This design was run with modified .lib files in place of the original ASAP7 PDK's. Gate delays, capacitances and power were changed (see the excerpt below), so these are not the results of the original ASAP7. The PDK's .lef, .gds and wire RC files are unchanged.

## src/rtl/uart_tx_framer_if.sv

```systemverilog
// rtl/uart_tx_framer_if.sv - byte handshake and serial-side status signals of the UART transmit framer
interface uart_tx_framer_if;
    logic       tx_start;
    logic [7:0] tx_data;
    logic       tx_ready;
    logic       tx_serial;
    logic       tx_busy;
    logic       tx_done;

    modport master (
        output tx_start,
        output tx_data,
        input  tx_ready,
        input  tx_serial,
        input  tx_busy,
        input  tx_done
    );

    modport slave (
        input  tx_start,
        input  tx_data,
        output tx_ready,
        output tx_serial,
        output tx_busy,
        output tx_done
    );
endinterface

```

## src/rtl/uart_tx_framer.sv

```systemverilog
// rtl/uart_tx_framer.sv - UART transmit framer: start, 8 data bits LSB first, optional parity, stop
// One byte can be held behind the frame on the line so consecutive frames run with no idle gap.
module uart_tx_framer #(
    parameter int unsigned CLKS_PER_BIT = 1,
    parameter int unsigned PARITY_EN    = 1,
    parameter int unsigned PARITY_ODD   = 0
) (
    input  logic          tx_clk,
    input  logic          reset,
    uart_tx_framer_if.slave tx
);

    typedef enum logic [2:0] {
        IDLE,
        START,
        DATA,
        PARITY,
        STOP
    } state_t;

    localparam logic [15:0] CNT_MAX = 16'(CLKS_PER_BIT - 1);

    state_t      state_q, state_d;
    logic [15:0] cnt_q, cnt_d;
    logic [2:0]  idx_q, idx_d;
    logic [7:0]  shift_q, shift_d;
    logic        par_q, par_d;
    logic [7:0]  hold_q, hold_d;
    logic        hold_valid_q, hold_valid_d;
    logic        serial_q, serial_d;
    logic        busy_q, busy_d;
    logic        done_q, done_d;

    logic        accept;
    logic        bit_end;
    logic        load;
    logic [7:0]  load_byte;

    always_comb begin
        state_d      = state_q;
        cnt_d        = cnt_q;
        idx_d        = idx_q;
        shift_d      = shift_q;
        par_d        = par_q;
        hold_d       = hold_q;
        hold_valid_d = hold_valid_q;
        done_d       = 1'b0;
        load         = 1'b0;
        load_byte    = tx.tx_data;

        accept  = tx.tx_start && !hold_valid_q;
        bit_end = (cnt_q == CNT_MAX);

        if (state_q != IDLE) begin
            cnt_d = bit_end ? 16'd0 : cnt_q + 16'd1;
        end

        case (state_q)
            IDLE: begin
                if (accept) begin
                    load = 1'b1;
                end
            end
            START: begin
                if (bit_end) begin
                    state_d = DATA;
                end
            end
            DATA: begin
                if (bit_end) begin
                    shift_d = {1'b0, shift_q[7:1]};
                    if (idx_q == 3'd7) begin
                        idx_d   = 3'd0;
                        state_d = (PARITY_EN != 0) ? PARITY : STOP;
                    end else begin
                        idx_d = idx_q + 3'd1;
                    end
                end
            end
            PARITY: begin
                if (bit_end) begin
                    state_d = STOP;
                end
            end
            STOP: begin
                if (bit_end) begin
                    done_d = 1'b1;
                    // A held byte wins; otherwise a byte arriving right now chains on directly.
                    if (hold_valid_q) begin
                        load         = 1'b1;
                        load_byte    = hold_q;
                        hold_valid_d = 1'b0;
                    end else if (accept) begin
                        load = 1'b1;
                    end else begin
                        state_d = IDLE;
                    end
                end
            end
            default: begin
                state_d = IDLE;
            end
        endcase

        if (accept && state_q != IDLE && !(state_q == STOP && bit_end)) begin
            hold_d       = tx.tx_data;
            hold_valid_d = 1'b1;
        end

        if (load) begin
            state_d = START;
            cnt_d   = 16'd0;
            idx_d   = 3'd0;
            shift_d = load_byte;
            par_d   = (PARITY_ODD != 0) ? ~^load_byte : ^load_byte;
        end

        // The line level is registered from the next state so it changes only on clock edges.
        case (state_d)
            START:   serial_d = 1'b0;
            DATA:    serial_d = shift_d[0];
            PARITY:  serial_d = par_d;
            default: serial_d = 1'b1;
        endcase
        busy_d = (state_d != IDLE);
    end

    always_ff @(posedge tx_clk) begin
        if (reset) begin
            state_q      <= IDLE;
            cnt_q        <= 16'd0;
            idx_q        <= 3'd0;
            shift_q      <= 8'd0;
            par_q        <= 1'b0;
            hold_q       <= 8'd0;
            hold_valid_q <= 1'b0;
            serial_q     <= 1'b1;
            busy_q       <= 1'b0;
            done_q       <= 1'b0;
        end else begin
            state_q      <= state_d;
            cnt_q        <= cnt_d;
            idx_q        <= idx_d;
            shift_q      <= shift_d;
            par_q        <= par_d;
            hold_q       <= hold_d;
            hold_valid_q <= hold_valid_d;
            serial_q     <= serial_d;
            busy_q       <= busy_d;
            done_q       <= done_d;
        end
    end

    assign tx.tx_ready  = !hold_valid_q;
    assign tx.tx_serial = serial_q;
    assign tx.tx_busy   = busy_q;
    assign tx.tx_done   = done_q;

endmodule

```

## src/flat_wrapper.sv

```systemverilog
// flat-port wrapper written by rule: the top's interface ports become plain ports
module uart_tx_framer_flat 
#(
    parameter int unsigned CLKS_PER_BIT = 1,
    parameter int unsigned PARITY_EN    = 1,
    parameter int unsigned PARITY_ODD   = 0
)
  (tx_clk, reset, tx_tx_start, tx_tx_data, tx_tx_ready, tx_tx_serial, tx_tx_busy, tx_tx_done);
  uart_tx_framer_if tx_i ();
  input  logic tx_clk;
  input  logic reset;
  input wire logic [$bits(tx_i.tx_start)-1:0] tx_tx_start;
  input wire logic [$bits(tx_i.tx_data)-1:0] tx_tx_data;
  output wire logic [$bits(tx_i.tx_ready)-1:0] tx_tx_ready;
  output wire logic [$bits(tx_i.tx_serial)-1:0] tx_tx_serial;
  output wire logic [$bits(tx_i.tx_busy)-1:0] tx_tx_busy;
  output wire logic [$bits(tx_i.tx_done)-1:0] tx_tx_done;
  assign tx_i.tx_start = tx_tx_start;
  assign tx_i.tx_data = tx_tx_data;
  assign tx_tx_ready = tx_i.tx_ready;
  assign tx_tx_serial = tx_i.tx_serial;
  assign tx_tx_busy = tx_i.tx_busy;
  assign tx_tx_done = tx_i.tx_done;
  uart_tx_framer #(.CLKS_PER_BIT(CLKS_PER_BIT), .PARITY_EN(PARITY_EN), .PARITY_ODD(PARITY_ODD)) u_core (.tx_clk(tx_clk), .reset(reset), .tx(tx_i));
endmodule
```

## config.mk

```make
export PLATFORM = asap7
export DESIGN_NAME = uart_tx_framer_flat
export DESIGN_NICKNAME = d
export VERILOG_FILES = /design/src/rtl/uart_tx_framer_if.sv /design/src/rtl/uart_tx_framer.sv /design/src/flat_wrapper.sv
export SDC_FILE = /design/constraint.sdc
export NUM_CORES = 1
export LEC_CHECK = 0
export BUFFER_PORTS_ARGS = -buffer_cell BUFx2_ASAP7_75t_R
export CORE_MARGIN = 1.2
export CORE_UTILIZATION = 65
export CORNER = WC
export CTS_CLUSTER_DIAMETER = 40
export DETAILED_ROUTE_END_ITERATION = 8
export GPL_TIMING_DRIVEN = 0
export PLACE_DENSITY = 0.86
export SLEW_MARGIN = 5
export SYNTH_ARGS = -nofsm -noshare
export SYNTH_HDL_FRONTEND = slang
export SYNTH_SLANG_ARGS = --single-unit
export WC_NLDM_LIB_FILES = /design/modified/asap7sc7p5t_AO_RVT_SS_nldm_211120.lib /design/modified/asap7sc7p5t_INVBUF_RVT_SS_nldm_220122.lib /design/modified/asap7sc7p5t_OA_RVT_SS_nldm_211120.lib /design/modified/asap7sc7p5t_SIMPLE_RVT_SS_nldm_211120.lib /design/modified/asap7sc7p5t_SEQ_RVT_SS_nldm_220123.lib
```

## constraint.sdc

```tcl
# times in ps, capacitances in fF
create_clock -name tx_clk -period 1555 [get_ports tx_clk]
set_clock_uncertainty 10 [all_clocks]
set_input_delay 233.25 -clock tx_clk [delete_from_list [all_inputs] [get_ports tx_clk]]
set_output_delay 233.25 -clock tx_clk [all_outputs]
set_load 10 [all_outputs]
```

## asap7_excerpts/config.mk

```make
# Excerpt of asap7/config.mk
# A value set with ?= is a default, which the design's own settings replace.
export DONT_USE_CELLS          = *x1p*_ASAP7* *xp*_ASAP7*
export DONT_USE_CELLS          += SDF* ICG*
export PLACE_DENSITY ?= 0.60
export MIN_ROUTING_LAYER       ?= M2
export MIN_CLK_ROUTING_LAYER   ?= M4
export MAX_ROUTING_LAYER       ?= M7
```

## asap7_excerpts/tech.lef

```lef
# Excerpt of asap7/lef/asap7_tech_1x_201209.lef
LAYER M2
  TYPE ROUTING ;
  DIRECTION HORIZONTAL ;
  WIDTH 0.018 ;
  PITCH 0.045 0.036 ;
END M2
LAYER M3
  TYPE ROUTING ;
  DIRECTION VERTICAL ;
  PITCH 0.036 ;
  WIDTH 0.018 ;
END M3
LAYER M4
  TYPE ROUTING ;
  DIRECTION HORIZONTAL ;
  PITCH 0.048 ;
  WIDTH 0.024 ;
END M4
LAYER M5
  TYPE ROUTING ;
  DIRECTION VERTICAL ;
  PITCH 0.048 ;
  WIDTH 0.024 ;
END M5
LAYER M6
  TYPE ROUTING ;
  DIRECTION HORIZONTAL ;
  PITCH 0.064 ;
  WIDTH 0.032 ;
END M6
LAYER M7
  TYPE ROUTING ;
  DIRECTION VERTICAL ;
  PITCH 0.064 ;
  WIDTH 0.032 ;
  TYPE ROUTING ;
  DIRECTION VERTICAL ;
END M7
# Excerpt of asap7/lef/asap7sc7p5t_28_R_1x_220121a.lef
SITE asap7sc7p5t
  CLASS CORE ;
  SIZE 0.054 BY 0.270 ;
END asap7sc7p5t
```

## asap7_excerpts/setRC.tcl

```tcl
# Excerpt of asap7/setRC.tcl
# Resistance in kohm and capacitance in fF, per um of wire. Final timing uses extracted values instead.
set_layer_rc -layer M2 -resistance 4.62311E-02 -capacitance 1.84542E-01
set_layer_rc -layer M3 -resistance 3.63251E-02 -capacitance 1.53955E-01
set_layer_rc -layer M4 -resistance 2.03083E-02 -capacitance 1.89434E-01
set_layer_rc -layer M5 -resistance 1.93005E-02 -capacitance 1.71593E-01
set_layer_rc -layer M6 -resistance 1.18619E-02 -capacitance 1.76146E-01
set_layer_rc -layer M7 -resistance 1.25311E-02 -capacitance 1.47030E-01
set_wire_rc -signal -resistance 3.23151E-02 -capacitance 1.73323E-01
set_wire_rc -clock -resistance 5.13971E-02 -capacitance 1.44549E-01
```

## asap7_excerpts/modified/cells.lib

```liberty
/* modified .lib (not the original values) */
/* Excerpt of the modified library that the flow read. It holds, for a selection of cell families,
   the type with the most instances after synthesis of the first run. It also covers part of the
   worst setup path after layout of the first run. Delay tables are given for some arcs of that
   path, cut to the rows and columns near its slews and loads. Where several tables fit an arc's
   edges, the slowest sets its delay; tables that set no delay on this path are left out. Further
   tables are examples, with their first few index points only. Units and nominal conditions, the
   same in each file, are given once. Everything else is left out. */
/* /design/modified/asap7sc7p5t_AO_RVT_SS_nldm_211120.lib (modified) */
library (asap7sc7p5t_AO_RVT_SS_nldm_211120) {
  delay_model : table_lookup;
  capacitive_load_unit (1,ff);
  leakage_power_unit : "1pW";
  time_unit : "1ps";
  voltage_unit : "1V";
  nom_voltage : 0.63;
  lu_table_template (delay_template_7x7_x1) {
    variable_1 : input_net_transition;
    variable_2 : total_output_net_capacitance;
  }
  cell (AO32x1_ASAP7_75t_R) {
    area : 0.11664;
    leakage_power () {
      value : 1041.73;
    }
    pin (Y) {
      direction : output;
      function : "(A1 * A2 * A3) + (B1 * B2)";
    }
    pin (A1) {
      direction : input;
      capacitance : 0.537025;
    }
    pin (A2) {
      direction : input;
      capacitance : 0.440282;
    }
    pin (A3) {
      direction : input;
      capacitance : 0.495827;
    }
    pin (B1) {
      direction : input;
      capacitance : 0.477701;
    }
    pin (B2) {
      direction : input;
      capacitance : 0.429058;
    }
  }
  cell (AO32x2_ASAP7_75t_R) {
    area : 0.13122;
    pin (Y) {
      direction : output;
      function : "(A1 * A2 * A3) + (B1 * B2)";
      timing () {
        related_pin : "A2";
        timing_sense : positive_unate;
        timing_type : combinational;
        when : "(A1 * A3 * B1 * !B2)";
        cell_rise (delay_template_7x7_x1) {
          index_1 ("40, 80, 160, 320");
          index_2 ("2.88, 5.76, 11.52");
          values ( \
            "75.1276, 90.1329, 116.748", \
            "87.5894, 102.722, 129.472", \
            "106.141, 121.723, 148.678", \
            "131.859, 148.079, 175.507" \
          );
        }
      }
    }
    pin (A1) {
      direction : input;
      capacitance : 0.544187;
    }
    pin (A2) {
      direction : input;
      capacitance : 0.440801;
    }
    pin (A3) {
      direction : input;
      capacitance : 0.495127;
    }
    pin (B1) {
      direction : input;
      capacitance : 0.479517;
    }
    pin (B2) {
      direction : input;
      capacitance : 0.429306;
    }
  }
}
/* /design/modified/asap7sc7p5t_INVBUF_RVT_SS_nldm_220122.lib (modified) */
library (asap7sc7p5t_INVBUF_RVT_SS_nldm_211120) {
  lu_table_template (delay_template_7x7_x1) {
    variable_1 : input_net_transition;
    variable_2 : total_output_net_capacitance;
  }
  cell (BUFx2_ASAP7_75t_R) {
    area : 0.0729;
    leakage_power () {
      value : 886.373;
    }
    pin (Y) {
      direction : output;
      function : "A";
      timing () {
        related_pin : "A";
        timing_sense : positive_unate;
        timing_type : combinational;
        cell_rise (delay_template_7x7_x1) {
          index_1 ("5, 10");
          index_2 ("1.44, 2.88, 5.76");
          values ( \
            "20.0138, 24.3579, 32.2796", \
            "21.5694, 25.933, 33.7732" \
          );
        }
      }
    }
    pin (A) {
      direction : input;
      capacitance : 0.481175;
    }
  }
  cell (INVx1_ASAP7_75t_R) {
    area : 0.04374;
    leakage_power () {
      value : 332.364;
    }
    pin (Y) {
      direction : output;
      function : "!A";
      timing () {
        related_pin : "A";
        timing_sense : negative_unate;
        timing_type : combinational;
        cell_rise (delay_template_7x7_x1) {
          index_1 ("5, 10");
          index_2 ("0.72, 1.44, 2.88");
          values ( \
            "8.64435, 12.7223, 20.7745", \
            "10.1838, 14.2898, 22.3513" \
          );
        }
      }
    }
    pin (A) {
      direction : input;
      capacitance : 0.520889;
    }
  }
}
/* /design/modified/asap7sc7p5t_OA_RVT_SS_nldm_211120.lib (modified) */
library (asap7sc7p5t_OA_RVT_SS_nldm_211120) {
  lu_table_template (delay_template_7x7_x1) {
    variable_1 : input_net_transition;
    variable_2 : total_output_net_capacitance;
  }
  power_lut_template (power_template_7x7_x1) {
    variable_1 : input_transition_time;
    variable_2 : total_output_net_capacitance;
  }
  cell (OA211x2_ASAP7_75t_R) {
    area : 0.11664;
    leakage_power () {
      value : 1638.65;
    }
    pin (Y) {
      direction : output;
      function : "(A1 * B * C) + (A2 * B * C)";
      timing () {
        related_pin : "C";
        timing_sense : positive_unate;
        timing_type : combinational;
        when : "(A1 * A2 * B)";
        cell_fall (delay_template_7x7_x1) {
          index_1 ("80, 160");
          index_2 ("1.44, 2.88, 5.76");
          values ( \
            "93.4913, 100.472, 111.607", \
            "123.36, 130.892, 142.453" \
          );
        }
      }
      internal_power () {
        related_pin : "C";
        when : "(!A1 * A2 * B)";
        rise_power (power_template_7x7_x1) {
          index_1 ("5, 10");
          index_2 ("1.44, 2.88");
          values ( \
            "0.161508, 0.165741", \
            "0.160749, 0.164994" \
          );
        }
      }
    }
    pin (A1) {
      direction : input;
      capacitance : 0.574698;
    }
    pin (A2) {
      direction : input;
      capacitance : 0.611382;
    }
    pin (B) {
      direction : input;
      capacitance : 0.463476;
    }
    pin (C) {
      direction : input;
      capacitance : 0.476448;
    }
  }
}
/* /design/modified/asap7sc7p5t_SIMPLE_RVT_SS_nldm_211120.lib (modified) */
library (asap7sc7p5t_SIMPLE_RVT_SS_nldm_211120) {
  lu_table_template (delay_template_7x7_x1) {
    variable_1 : input_net_transition;
    variable_2 : total_output_net_capacitance;
  }
  power_lut_template (power_template_7x7_x1) {
    variable_1 : input_transition_time;
    variable_2 : total_output_net_capacitance;
  }
  cell (AND3x1_ASAP7_75t_R) {
    area : 0.08748;
    leakage_power () {
      value : 1025.3;
    }
    pin (Y) {
      direction : output;
      function : "(A * B * C)";
    }
    pin (A) {
      direction : input;
      capacitance : 0.537695;
    }
    pin (B) {
      direction : input;
      capacitance : 0.50091;
    }
    pin (C) {
      direction : input;
      capacitance : 0.500136;
    }
  }
  cell (AND4x1_ASAP7_75t_R) {
    area : 0.10206;
    pin (Y) {
      direction : output;
      function : "(A * B * C * D)";
      timing () {
        related_pin : "A";
        timing_sense : positive_unate;
        timing_type : combinational;
        cell_rise (delay_template_7x7_x1) {
          index_1 ("80, 160");
          index_2 ("0.72, 1.44");
          values ( \
            "71.4691, 79.6348", \
            "88.9182, 97.2301" \
          );
        }
      }
    }
    pin (A) {
      direction : input;
      capacitance : 0.542;
    }
    pin (B) {
      direction : input;
      capacitance : 0.500722;
    }
    pin (C) {
      direction : input;
      capacitance : 0.497163;
    }
    pin (D) {
      direction : input;
      capacitance : 0.515951;
    }
  }
  cell (AND5x1_ASAP7_75t_R) {
    area : 0.11664;
    pin (Y) {
      direction : output;
      function : "(A * B * C * D * E)";
      timing () {
        related_pin : "E";
        timing_sense : positive_unate;
        timing_type : combinational;
        cell_rise (delay_template_7x7_x1) {
          index_1 ("20, 40, 80");
          index_2 ("5.76, 11.52");
          values ( \
            "116.678, 163.153", \
            "120.68, 167.167", \
            "127.397, 173.899" \
          );
        }
      }
    }
    pin (A) {
      direction : input;
      capacitance : 0.471404;
    }
    pin (B) {
      direction : input;
      capacitance : 0.424424;
    }
    pin (C) {
      direction : input;
      capacitance : 0.423127;
    }
    pin (D) {
      direction : input;
      capacitance : 0.422845;
    }
    pin (E) {
      direction : input;
      capacitance : 0.460104;
    }
  }
  cell (NAND2x1_ASAP7_75t_R) {
    area : 0.08748;
    leakage_power () {
      value : 520.149;
    }
    pin (Y) {
      direction : output;
      function : "(!A) + (!B)";
      timing () {
        related_pin : "B";
        timing_sense : negative_unate;
        timing_type : combinational;
        cell_fall (delay_template_7x7_x1) {
          index_1 ("20, 40, 80");
          index_2 ("5.76, 11.52, 23.04");
          values ( \
            "46.8616, 79.3693, 144.341", \
            "56.1559, 88.3502, 152.893", \
            "73.0855, 106.394, 170.885" \
          );
        }
      }
      internal_power () {
        related_pin : "B";
        rise_power (power_template_7x7_x1) {
          index_1 ("5, 10");
          index_2 ("0.72, 1.44, 2.88");
          values ( \
            "0.159479, 0.164467, 0.168096", \
            "0.152929, 0.159175, 0.163501" \
          );
        }
      }
    }
    pin (A) {
      direction : input;
      capacitance : 1.22087;
    }
    pin (B) {
      direction : input;
      capacitance : 1.22027;
    }
  }
  cell (NOR2x1_ASAP7_75t_R) {
    area : 0.08748;
    leakage_power () {
      value : 527.487;
    }
    pin (Y) {
      direction : output;
      function : "(!A * !B)";
      timing () {
        related_pin : "A";
        timing_sense : negative_unate;
        timing_type : combinational;
        cell_rise (delay_template_7x7_x1) {
          index_1 ("5, 10");
          index_2 ("0.72, 1.44, 2.88");
          values ( \
            "15.4786, 20.6402, 30.8508", \
            "17.2902, 22.4902, 32.7427" \
          );
        }
      }
    }
    pin (A) {
      direction : input;
      capacitance : 0.864989;
    }
    pin (B) {
      direction : input;
      capacitance : 0.879202;
    }
  }
  cell (OR3x1_ASAP7_75t_R) {
    area : 0.08748;
    leakage_power () {
      value : 468.679;
    }
    pin (Y) {
      direction : output;
      function : "(A) + (B) + (C)";
      timing () {
        related_pin : "A";
        timing_sense : positive_unate;
        timing_type : combinational;
        cell_rise (delay_template_7x7_x1) {
          index_1 ("5, 10");
          index_2 ("0.72, 1.44");
          values ( \
            "19.0583, 23.8864", \
            "20.786, 25.6379" \
          );
        }
      }
    }
    pin (A) {
      direction : input;
      capacitance : 0.637048;
    }
    pin (B) {
      direction : input;
      capacitance : 0.592647;
    }
    pin (C) {
      direction : input;
      capacitance : 0.593252;
    }
  }
  cell (XNOR2x2_ASAP7_75t_R) {
    area : 0.16038;
    leakage_power () {
      value : 1607.18;
    }
    pin (Y) {
      direction : output;
      function : "(A * B) + (!A * !B)";
      timing () {
        related_pin : "A";
        timing_sense : positive_unate;
        timing_type : combinational;
        when : "B";
        cell_rise (delay_template_7x7_x1) {
          index_1 ("5, 10");
          index_2 ("1.44, 2.88");
          values ( \
            "32.5482, 38.5549", \
            "33.8989, 39.9078" \
          );
        }
      }
    }
    pin (A) {
      direction : input;
      capacitance : 0.983388;
    }
    pin (B) {
      direction : input;
      capacitance : 0.936082;
    }
  }
}
/* /design/modified/asap7sc7p5t_SEQ_RVT_SS_nldm_220123.lib (modified) */
library (asap7sc7p5t_SEQ_RVT_SS_nldm_220123) {
  lu_table_template (delay_template_7x7) {
    variable_1 : input_net_transition;
    variable_2 : total_output_net_capacitance;
  }
  power_lut_template (passive_power_template_7x1) {
    variable_1 : input_transition_time;
  }
  cell (DFFHQNx1_ASAP7_75t_R) {
    area : 0.2916;
    leakage_power () {
      value : 2046.36;
    }
    pin (QN) {
      direction : output;
      function : "IQN";
      timing () {
        related_pin : "CLK";
        timing_sense : non_unate;
        timing_type : rising_edge;
        cell_rise (delay_template_7x7) {
          index_1 ("20, 40, 80, 160");
          index_2 ("2.88, 5.76, 11.52");
          values ( \
            "102.087, 124.892, 165.926", \
            "109.429, 132.23, 173.269", \
            "120.621, 143.424, 184.453", \
            "136.5, 159.311, 200.354" \
          );
        }
      }
    }
    pin (CLK) {
      direction : input;
      capacitance : 0.553831;
      internal_power () {
        when : "(!D * !QN)";
        fall_power (passive_power_template_7x1) {
          index_1 ("5, 10, 20");
          values ( \
            "0.473867, 0.471659, 0.467357" \
          );
        }
      }
    }
    pin (D) {
      direction : input;
      capacitance : 0.65066;
    }
    ff (IQN,IQNN) {
      clocked_on : "CLK";
      next_state : "!D";
    }
  }
}
```

The following results are with the modified .lib, not the original.
== Word-level counts from Yosys, hierarchy flattened ==
Index checks and enable logic that the tools add are counted.

* Register bits: 43
* Input bits: 11
* Output and inout port bits: 4
* Logic and storage cells: 69

* $add $sub $neg: 2
* Equality and inequality tests: 8
* Muxes and demuxes: 27
* Bitwise operators: 1
* Reductions and logical operators: 20

{| class="wikitable"
|+ Operators with widths
! operator !! number
|-
| $mux W8 || 6
|-
| $mux W3 || 9
|-
| $add A16 B1 Y16 const B || 1
|-
| $logic_not A16 Y1 || 1
|-
| $mux W16 || 1
|-
| $pmux W3 S5 || 1
|-
| $eq A3 B2 Y1 const B || 4
|-
| $mux W1 || 8
|-
| $reduce_bool A2 Y1 || 4
|-
| $reduce_xor A8 Y1 || 1
|-
| $eq A3 B1 Y1 const B || 2
|-
| $eq A3 B3 Y1 const B || 2
|-
| $reduce_and A2 Y1 || 3
|-
| $reduce_bool A3 Y1 || 2
|-
| $logic_and A1 B1 Y1 || 4
|-
| $reduce_or A2 Y1 || 2
|-
| $add A3 B1 Y3 const B || 1
|-
| $logic_not A3 Y1 || 1
|-
| $pmux W1 S3 || 1
|-
| $logic_not A1 Y1 || 2
|-
| $pmux W1 S2 || 1
|-
| $not A1 Y1 || 1
|}

== Longest topological paths before layout ==
Gate-level depths: netlist of the first run.

* Depth after elaboration: 9
* Mapped depth: 9
* Depth with buffers taken out: 7

== Least setup slack after synthesis of the first run ==
Ideal clock, no wire load.

* Path type: register to register
* From: reg u_core.state_q[0]
* To: reg u_core.cnt_q[13]
* Library setup time: 31.5 ps
* Arrival: 546.9 ps
* Required time: 1,513.5 ps
* Slack: 966.6 ps
* Cell stages (with the launch flop): 7
* Buffers on the path: 0
* Path through: DFFHQNx1 > AND3x1 > OR5x1 > OR5x1 > OR4x2 > XOR2x2 > AND2x2

* Word-level cells in the longest chain between the ends: 3
* Elaborated cells between the ends (all ways): 5

{| class="wikitable"
|+ Ends and longest elaborated chain
! element !! RTL line !! RTL
|-
| from (decl) || uart_tx_framer.sv:23 || <nowiki>state_t state_q, state_d;</nowiki>
|-
| from (signal assigned) || uart_tx_framer.sv:141 || <nowiki>state_q <= state_d;</nowiki>
|-
| $eq A3 B3 Y1 / $logic_not A3 Y1 (equally long branches) || uart_tx_framer.sv:58 || <nowiki>case (state_q)</nowiki>
|-
| $pmux W1 S2 || uart_tx_framer.sv:58 ||
|-
| $reduce_or A2 Y1 (no source line) || - ||
|-
| to (signal assigned) || uart_tx_framer.sv:142 || <nowiki>cnt_q <= cnt_d;</nowiki>
|-
| to (decl) || uart_tx_framer.sv:24 || <nowiki>logic [15:0] cnt_q, cnt_d;</nowiki>
|}

Parallel ways exist; a longest one is shown, timed or not.
A chain may end at the register's enable or synchronous reset.

== Worst setup path after layout of the first run ==
* From: reg u_core.cnt_q[6]
* To: reg u_core.shift_q[3]

* Word-level cells in the longest chain between the ends: 5
* Elaborated cells between the ends (all ways): 9

{| class="wikitable"
|+ Ends and longest elaborated chain
! element !! RTL line !! RTL
|-
| $logic_not A16 Y1 (*) || uart_tx_framer.sv:52 || <nowiki>bit_end = (cnt_q == CNT_MAX);</nowiki>
|-
| $mux W1 || uart_tx_framer.sv:86 || <nowiki>if (bit_end) begin</nowiki>
|-
| $pmux W1 S2 || uart_tx_framer.sv:58 ||
|-
| $reduce_bool A2 Y1 (no source line) || - ||
|-
| $reduce_and A2 Y1 (no source line) || - ||
|-
| to (signal assigned) || uart_tx_framer.sv:144 || <nowiki>shift_q <= shift_d;</nowiki>
|-
| to (decl) || uart_tx_framer.sv:26 || <nowiki>logic [7:0] shift_q, shift_d;</nowiki>
|}

Mark *: on every way between the ends. The rest lies on a longest branch, timed or not.

== Use of the excerpt's cells after synthesis of the first run ==
{| class="wikitable"
|+ Cells by type
! cell type !! number !! total area (um^2)
|-
| DFFHQNx1 || 43 || 12.539
|-
| NAND2x1 || 29 || 2.537
|-
| OA211x2 || 22 || 2.566
|-
| AND3x1 || 19 || 1.662
|-
| INVx1 || 17 || 0.744
|-
| XNOR2x2 || 13 || 2.085
|-
| OR3x1 || 8 || 0.700
|-
| BUFx2 || 8 || 0.583
|-
| AND4x1 || 5 || 0.510
|-
| AO32x1 || 3 || 0.350
|-
| NOR2x1 || 2 || 0.175
|-
| AO32x2 || 1 || 0.131
|-
| AND5x1 || 1 || 0.117
|-
| other types (21) || 79 || 9.200
|-
| all cells || 250 || 33.898
|}

== Slew, load and delay along the final worst setup path of the first run ==
With extracted wires. A load is pins plus wire; the timer also models wire resistance, so a delay can differ from the table's value at that load.

* Path type: register to register
* Clock arrival at the launching flip-flop: 65.4 ps

{| class="wikitable"
|+ Arcs
! cell type !! arc !! edges !! input wire delay (ps) !! input slew (ps) !! fanout !! output load (fF) !! cell delay (ps)
|-
| DFFHQNx1 || CLK to QN || rise to rise || 0.0 || 52.2 || 5 || 4.35 || 124.1
|-
| AND4x1 || A to Y || rise to rise || 0.8 || 87.7 || 1 || 0.54 || 71.1
|-
| AND5x1 || E to Y || rise to rise || 0.0 || 26.7 || 4 || 3.97 || 103.3
|-
| AO32x2 || A2 to Y || rise to rise || 0.5 || 88.2 || 5 || 4.88 || 99.8
|-
| NAND2x1 || B to Y || rise to fall || 0.5 || 68.3 || 10 || 6.98 || 74.7
|-
| OA211x2 || C to Y || fall to fall || 0.8 || 112.8 || 1 || 0.96 || 103.3
|-
| OA21x2 || A1 to Y || fall to fall || 0.1 || 26.7 || 1 || 0.69 || 43.7
|}

* Arrival: 688.2 ps
* Required time: 1,610.5 ps
* Slack: 922.3 ps

The following results are with the modified .lib, not the original.
==> impl_metrics.ini, run 1 <==
[clock_network]
cts_hold_buf = 0
insertion_delay_ps = 66
cts_inserted_buffers = 5
htree_levels = 2
cts_sinks = 43
path_clk_slew_ps = 52
cts-root-buf = BUFx2
postCtsSetupRepairBufs = 0
cts_resized = 0
cts_tree = done
cts_buffer_depth = 2

[finish]
instances_no_fill = 321
postLayoutCellArea_sq_um = 36.84
final_core_util_pct = 73.63
diodes = 0
syn_to_final_growth_pct = 8.690
drive_above_1_share_pct = 43.87
fin_nets = 281

[sta]
hold_viol = 0
fmax_mhz = 1581
rsz0062_at_grt = no
slew_viol_final = 0
final_min_period_over_clock_period_pct = 40.69
timing.final.crit_period_ps = 632.7
maxSlewHeadroom_pct = 50.59
whs_ps = 116.8
setup_tns_ps = 0
worst_slew_pin_slew_ps = 158.1
finalSetupViolations = 0

[route]
drt-total-wl_microns = 554
antenna_left = 0
dr_wl_m4_microns = 49
drtIter0Drc = 50
drc_errors = 0
wl_per_cell_microns = 1.726
dr.pass1.iters = 3
wl_m2_microns = 227
wl_m3_microns = 262
vias_per_cell = 7.100
vias = 2279

[power_and_ir_drop]
power_density_nw_per_um2 = 1953
clkPwrFrac_pct = 17.3
pwr-share-seq_pct = 47.9
combPwrFrac_pct = 34.8
ir_drop_mv = 0.4699
p_int_uw = 48.39
swShare_pct = 32.33
p_leak_nw = 292.3
p_sw_uw = 23.26

[placed_design]
routabilityCongestion = 0.5421
place_inst = 315
hpwlAfterDp_microns = 420.2
dpl-instance-area_sq_um = 36.36
port_buffers = 13

[logic_synthesis]
async_flop_share_pct = 0
synth-seq-cells = 43
synth_cell_types = 34
synth_area_leaders = DFFHQNx1, OA211x2, NAND2x1
yosysWarnings = 1
synth_top_area_share_pct = 36.99
syn_avg_cell_area_sq_um = 0.1356
synth_nets = 261
synthCells = 250
ys_seq_area_share_pct = 36.99
synth_top_area_cell = DFFHQNx1
synth_area_sq_um = 33.90
ys.flop_type = DFFHQNx1

[grt]
grt_max_degree = 12
grt.overflow.total = 0
grt.total_usage_pct = 7.702
grt_pass1_vias = 2042
grt_pass1_wl_microns = 903

[floorplan]
coreArea_sq_um = 50.04
die_h_microns = 9.621
start_util_pct = 67.74
rows = 26
die_x_microns = 9.621
io_pins = 15
die_area_sq_um = 92.56

[worst_setup_path]
cpLargestDelayFamily = simple AND/OR/NAND/NOR gates
crit_path_max_incr_delay_ps = 124
crit_arrival_ps = 688
crit_chain = AND4x1, AND5x1, AO32x2, NAND2x1, OA211x2, OA21x2
cp_max_fo = 10
startpoint_type = flop
cp_slowest_cell = DFFHQNx1
crit_buf_inv = 0
critPathCaptureType = flop
required_ps = 1611
crit_type = reg -> reg

[job]
timing.max_cap.violations = 0

[run_status]
status = completed

[worst_hold_path]
hp-class = reg -> reg
-- final timing paths --
check	from	endpoint	slack, ps	cells after the start
setup / recovery	u_core.cnt_q[6]	u_core.shift_q[3]	922	6
hold / removal	u_core.cnt_q[0]	u_core.cnt_q[1]	117	3
setup reg to reg	u_core.cnt_q[6]	u_core.shift_q[3]	922	6
hold reg to reg	u_core.cnt_q[0]	u_core.cnt_q[1]	117	3
-- final cells by class --
type | count | area (sq um)
Multi-Input combinational cell | 179 | 19.71
Fill cell | 258 | 13.19
Sequential cell | 43 | 12.54
Tap cell | 52 | 1.516
Timing Repair Buffer | 13 | 0.9477
Buffer | 11 | 0.9040
Inverter | 17 | 0.7436
Clock buffer | 6 | 0.4811
-- synth_stat cells (2+ instances only) --
| library cell | count |
|---|---|
| OAI21x1 | 9 |
| OA211x2 | 22 |
| AO32x1 | 3 |
| AND4x1 | 5 |
| NAND2x1 | 29 |
| OR5x1 | 3 |
| OR2x2 | 5 |
| AND4x2 | 4 |
| BUFx3 | 2 |
| BUFx2 | 8 |
| AND3x1 | 19 |
| INVx1 | 17 |
| XNOR2x2 | 13 |
| OR3x1 | 8 |
| OA21x2 | 14 |
| OA31x2 | 2 |
| XOR2x2 | 8 |
| OR4x1 | 6 |
| AND2x2 | 15 |
| NOR2x1 | 2 |
| DFFHQNx1 | 43 |
-- sequential cells by signal (all words and copies together), names as in the netlist --
signal               count
u_core.cnt_q            16
u_core.hold_q            8
u_core.hold_valid_q      1
u_core.idx_q             3
u_core.par_q             1
u_core.shift_q           8
u_core.state_q           3
u_core.tx.tx_busy        1
u_core.tx.tx_done        1
u_core.tx.tx_serial      1
-- cell families after synthesis --
| kind of cell | after synthesis | share of synthesized area [%] |
|---|---|---|
| buf+inv | 28 | 4.860 |
| flops | 43 | 36.99 |
| simple gates | 102 | 28.65 |
| compound gates | 56 | 19.57 |
| xor+xnor | 21 | 9.935 |
-- power by group through the flow --
stage          Clock [mW]  Sequential, mW  Combinational (mW)
2_1_floorplan           0          0.0358              0.0217
3_3_place_gp            0          0.0357              0.0247
3_5_place_dp            0          0.0357              0.0249
4_1_cts            0.0125          0.0345              0.0250
5_1_grt            0.0133          0.0347              0.0260
6_report           0.0125          0.0345              0.0250
-- layer usage --
layer,part of all wire [%],track usage [%]
M7,0,0
M6,0,0
M5,2.7,2.502
M4,8.8,1.950
M3,47,14.78
M2,41,18.20
-- cells in the final DEF, fill, tap and decap left out, drive strengths merged, types with 2 or more instances in the layout --
master   n
OR4      7
OR5      3
OA21    14
XOR2     8
AND5     2
NOR2     2
AO32     4
OA211   22
NAND2   29
BUF     30
AND2    15
OR3      9
XNOR2   13
AND4     9
OR2      5
INV     17
OA31     2
OAI21    9
DFFHQN  43
AND3    19
-- per-stage QoR --
step                setup slack [ps]  power [mW]
floorplan                      966.6     0.05752
global placement               935.8     0.06039
detailed placement             936.0     0.06062
CTS                            926.4     0.07202
global route                   908.2     0.07399
finish                         922.3     0.07195
-- worst reg2reg max path, stage delays in order (launching register included) --
cell and delay [ps]:
DFFHQNx1 124, AND4x1 72, AND5x1 103, AO32x2 100, NAND2x1 75, OA211x2 104, OA21x2 44
Note: power is estimated with default switching activity, not from simulation.
==> inputs of run 2 (changes only) <==
CORE_UTILIZATION = 60   (was 65)
PLACE_DENSITY = 0.81   (was 0.86)
clock period = 630 ps   (was 1555 ps; I/O delays follow)
The following results are with the modified .lib, not the original.
==> run 2 against run 1 <==
Largest power group unchanged. Critical path type unchanged. Routed wire length is 6.1% higher. Worst setup slack worse by 900 ps. Via count is 7.4% higher. Worst hold slack worse by 82 ps. Fmax is 3.8% higher.
==> impl_metrics.ini, run 2 (synthesis gave the netlist of run 1 again) <==
[run_status]
status = completed

[grt]
grt_pass1_vias = 2092
grt_max_degree = 13
grt_pass1_wl_microns = 919
grt.total_usage_pct = 7.120
grt.overflow.total = 0

[worst_setup_path]
critPathCaptureType = flop
cp_max_fo = 5
startpoint_type = flop
crit_type = reg -> reg
crit_arrival_ps = 666
reg2regPathDepth = 6
required_ps = 687

[sta]
fmax_mhz = 1641
maxSlewHeadroom_pct = 53.41
whs_ps = 35.16
setup_tns_ps = 0
setup_slack_ps = 20.49
final_min_period_over_clock_period_pct = 96.75
slew_viol_final = 0
rsz0062_at_grt = no
hold_viol = 0
timing.final.crit_period_ps = 609.5
worst_slew_pin_slew_ps = 149.1
finalSetupViolations = 0

[finish]
fin_nets = 297
diodes = 0
drive_above_1_share_pct = 48.08
final_core_util_pct = 71.50
reg_top3 = u_core.cnt_q (16), u_core.hold_q (8), u_core.shift_q (8)
largest_reg_flops = 16
largest-register = u_core.cnt_q
most-common-layout-cells = DFFHQNx1, NAND2x1, BUFx2
syn_to_final_growth_pct = 14.58
postLayoutCellArea_sq_um = 38.84
instances_no_fill = 341
final_common_cell = DFFHQNx1

[floorplan]
coreArea_sq_um = 54.33
io_pins = 15
die_area_sq_um = 98.33
start_util_pct = 62.40
die_x_microns = 9.916
rows = 27
die_h_microns = 9.916

[route]
drt-total-wl_microns = 588
wl_per_cell_microns = 1.724
drc_errors = 0
dr.pass1.iters = 4
vias = 2447
wl_m2_microns = 237
wl_m3_microns = 279
antenna_left = 0
drtIter0Drc = 18
vias_per_cell = 7.176
dr_wl_m4_microns = 51

[clock_network]
cts-root-buf = BUFx2
path_clk_slew_ps = 55
cts_sinks = 43
cts_hold_buf = 0
insertion_delay_ps = 68
htree_levels = 2
cts_buffer_depth = 2
cts_tree = done
cts_inserted_buffers = 5

[power_and_ir_drop]
ir_drop_mv = 1.290
power_density_nw_per_um2 = 4978
p_leak_nw = 313.6
p_total_uw = 193.4

[placed_design]
port_buffers = 13
dpl-instance-area_sq_um = 36.42
routabilityCongestion = 0.5563
place_inst = 317
dp_slack_ps = 6.838
hpwlAfterDp_microns = 420.5

[worst_hold_path]
hold_depth = 2
hp-class = in -> reg

[job]
timing.max_cap.violations = 0
-- run 2: changes by cell type in the layout (fill, tap and decap cells not counted), sizes merged --
cell and change:
BUF +18
-- run 2: final timing paths --
path / from / to / slack [ps]
worst max-delay path: u_core.cnt_q[6] / u_core.tx.tx_serial / 20
worst min-delay path: reset / u_core.state_q[1] / 35
worst max register to register: u_core.cnt_q[6] / u_core.tx.tx_serial / 20
worst min register to register: u_core.cnt_q[3] / u_core.cnt_q[3] / 116
-- run 2: worst max-delay path, cell delays in order (launching register included) --
cell      delay, ps
DFFHQNx1        118
AND4x1           70
AND5x1          106
AO32x2           97
AOI211x1         61
OR5x1            79
AO32x1           65
-- run 2: timing repair --
action,in CTS,in global routing
pin swaps,1,1
setup buffers,0,16
resized for setup,1,1
setup endpoints to repair,5,5
cloned,0,0
-- run 2: area by class of cell --
cell class | count | area, sq um
plain buffers | 11 | 0.9040
flip-flops and latches | 43 | 12.54
multi-input cells | 179 | 19.79
inverters | 17 | 0.7436
repair buffers | 29 | 2.406
clock buffers | 8 | 0.8894
well taps | 54 | 1.575
fillers | 291 | 15.48
-- run 2: per-layer routing --
layer | track usage (%) | share of wire (%) | vias to the layer above
M1 | - | - | 964
M2 | 16.81 | 40 | 1316
M3 | 13.72 | 47 | 148
M4 | 1.768 | 8.7 | 19
M5 | 2.349 | 3.2 | 0
M6 | 0 | 0 | 0
M7 | 0 | 0 | -
-- run 2: power by group --
part	switching (mW)	internal (mW)	total [mW]
Sequential	0.00591	0.0788	0.0848
Clock	0.0226	0.0204	0.0430
Combinational	0.0316	0.0337	0.0656
==> inputs of run 3 (changes only) <==
ABC_AREA = 1   (was unset)
CORE_UTILIZATION = 61   (was 60)
The following results are with the modified .lib, not the original.
==> run 3 against run 2 <==
First-iteration DRC count grew 78%. Final area grew 10%. Clock power is essentially flat. Largest cell class unchanged. Largest power group unchanged.
==> impl_metrics.ini, run 3 <==
[power_and_ir_drop]
p_leak_nw = 314.2
ir_drop_mv = 1.199
p_total_uw = 167.6
power_density_nw_per_um2 = 3908

[route]
wl_per_cell_microns = 1.488
drc_errors = 0
drt-total-wl_microns = 619
drtIter0Drc = 32
dr.pass1.iters = 4
antenna_left = 0
vias = 2653
vias_per_cell = 6.377

[finish]
drive_above_1_share_pct = 30.28
instances_no_fill = 416
largest_reg_flops = 16
fin_nets = 370
diodes = 0
most-common-layout-cells = INVx1, NOR2x1, DFFHQNx1
syn_to_final_growth_pct = 12.59
final_common_cell = INVx1
largest-register = u_core.cnt_q
final_core_util_pct = 72.46
reg_top3 = u_core.cnt_q (16), u_core.hold_q (8), u_core.shift_q (8)

[logic_synthesis]
synth_top_area_share_pct = 32.91
synthCells = 326
synth-seq-cells = 43
synth_area_sq_um = 38.10
ys_seq_area_share_pct = 32.91
yosysMostFrequentCell = INVx1
ys.flop_type = DFFHQNx1
synth_cell_types = 26
synth_area_leaders = DFFHQNx1, NOR2x1, AND3x1
synth_nets = 337
async_flop_share_pct = 0
ys_top_cells_by_count = INVx1, NOR2x1, DFFHQNx1
syn_avg_cell_area_sq_um = 0.1169
yosysWarnings = 1
synth_top_area_cell = DFFHQNx1

[worst_hold_path]
hold_end = u_core.shift_q[0]
min_from = reset
hp-class = in -> reg
hold_depth = 2

[sta]
slew_viol_final = 0
final_min_period_over_clock_period_pct = 97.10
fmax_mhz = 1635
worst_slew_pin_slew_ps = 154.8
rsz0062_at_grt = no
maxSlewHeadroom_pct = 51.64
setup_tns_ps = 0
timing.final.crit_period_ps = 611.7
hold_viol = 0
finalSetupViolations = 0

[grt]
grt_pass1_wl_microns = 1041
grt.total_usage_pct = 7.225
grt.overflow.total = 0
grt_pass1_vias = 2462
grt_max_degree = 13

[worst_setup_path]
reg2regPathDepth = 14
required_ps = 666
startpoint_type = flop
r2r-start = u_core.cnt_q[10]
worstReg2RegEnd = u_core.tx.tx_serial
crit_type = reg -> reg
crit_arrival_ps = 648
cp_max_fo = 5
critPathCaptureType = flop
r2r_slack_ps = 18

[floorplan]
die_area_sq_um = 106.1
die_h_microns = 10.30
coreArea_sq_um = 59.19
io_pins = 15
start_util_pct = 64.36
die_x_microns = 10.30
rows = 28

[run_status]
status = completed

[placed_design]
routabilityCongestion = 0.5465
hpwlAfterDp_microns = 453.7
port_buffers = 13
place_inst = 395

[clock_network]
insertion_delay_ps = 69
cts-root-buf = BUFx2
path_clk_slew_ps = 56
cts_hold_buf = 0
htree_levels = 2
cts_buffer_depth = 2
cts_tree = done
cts_sinks = 43
cts_inserted_buffers = 5

[job]
timing.max_cap.violations = 0
[run 3: changes by cell type after synthesis, moves of 7 or more]
cell / before / now
AO21x1: 1 / 16
AOI21x1: 1 / 11
AND2x2: 15 / 4
INVx1: 17 / 57
AND3x1: 19 / 29
NOR3x1: 1 / 8
NOR2x1: 2 / 49
XNOR2x2: 13 / 0
NOR2x2: 0 / 8
OA211x2: 22 / 5
NAND2x1: 29 / 8
INVx2: 0 / 12
[run 3: what timing repair did]
item	in CTS	in global routing
cloned	0	0
setup buffers	6	7
setup endpoints to repair	17	18
hold endpoints to repair	0	0
pin swaps	1	1
gates resized for setup	0	1
[run 3: worst max-delay path by stage]
stage                             start                  end  slack [ps]  depth (start not counted)
detailed placement    u_core.state_q[0]  u_core.tx.tx_serial         -12                         11
CTS                    u_core.cnt_q[15]  u_core.tx.tx_serial        0.09                         11
global placement      u_core.state_q[0]  u_core.tx.tx_serial         -11                         11
floorplan           u_core.hold_valid_q  u_core.tx.tx_serial          29                         10
finish                 u_core.cnt_q[10]  u_core.tx.tx_serial          18                         14
global route           u_core.cnt_q[10]  u_core.tx.tx_serial         0.3                         16
[run 3: per-stage QoR]
stage | setup slack [ps] | cell area [sq um] | hold WS, ps
floorplan | 29.36 | 38.10 | 91.43
global placement | -10.66 | 40.68 | 98.08
detailed placement | -11.65 | 40.68 | 98.97
CTS | 0.08821 | 42.21 | 45.43
global route | 0.3250 | 42.89 | 43.75
finish | 18.26 | 42.89 | 46.55
[run 3: critical path: stages, from the launching register on]
cell	delay, ps
DFFHQNx1	105
INVx2	32
NOR2x2	28
NAND2x2	32
NOR2x2	31
INVx1	26
NOR3x2	31
BUFx3	33
NOR2x1	28
NOR2x1	34
XOR2x2	48
XOR2x2	53
XOR2x1	35
AOI21x1	33
OAI21x1	27
[run 3: routing by layer]
layer | share of wire, % | wire length (microns) | up-vias | track usage (%)
M7 | 0 | 0 | - | 0
M6 | 0 | 0 | 0 | 0
M5 | 1.9 | 12 | 0 | 1.928
M4 | 8.9 | 55 | 12 | 2.083
M3 | 49 | 303 | 143 | 13.99
M2 | 40 | 248 | 1398 | 16.99
M1 | - | - | 1100 | -
[run 3: logic make-up after synthesis]
kind of cell,share of synthesized area [%]
flops,32.91
xor+xnor,3.827
compound gates,19.82
simple gates,32.07
buf+inv,11.37
[run 3: final cells by class]
type	instances	area [sq um]
Sequential cell	43	12.54
Inverter	71	3.353
Timing Repair Buffer	26	2.260
Tap cell	56	1.633
Clock buffer	8	0.8894
Buffer	11	0.9914
Multi-Input combinational cell	201	21.23
Fill cell	307	16.30
[run 3: where the power goes]
group	leakage [nW]	internal (mW)	total, mW	switching, mW
Sequential	73.2	0.0747	0.0769	0.00220
Combinational	234	0.0197	0.0477	0.0278
Clock	7.20	0.0203	0.0429	0.0226
Total	314	0.115	0.168	0.0526
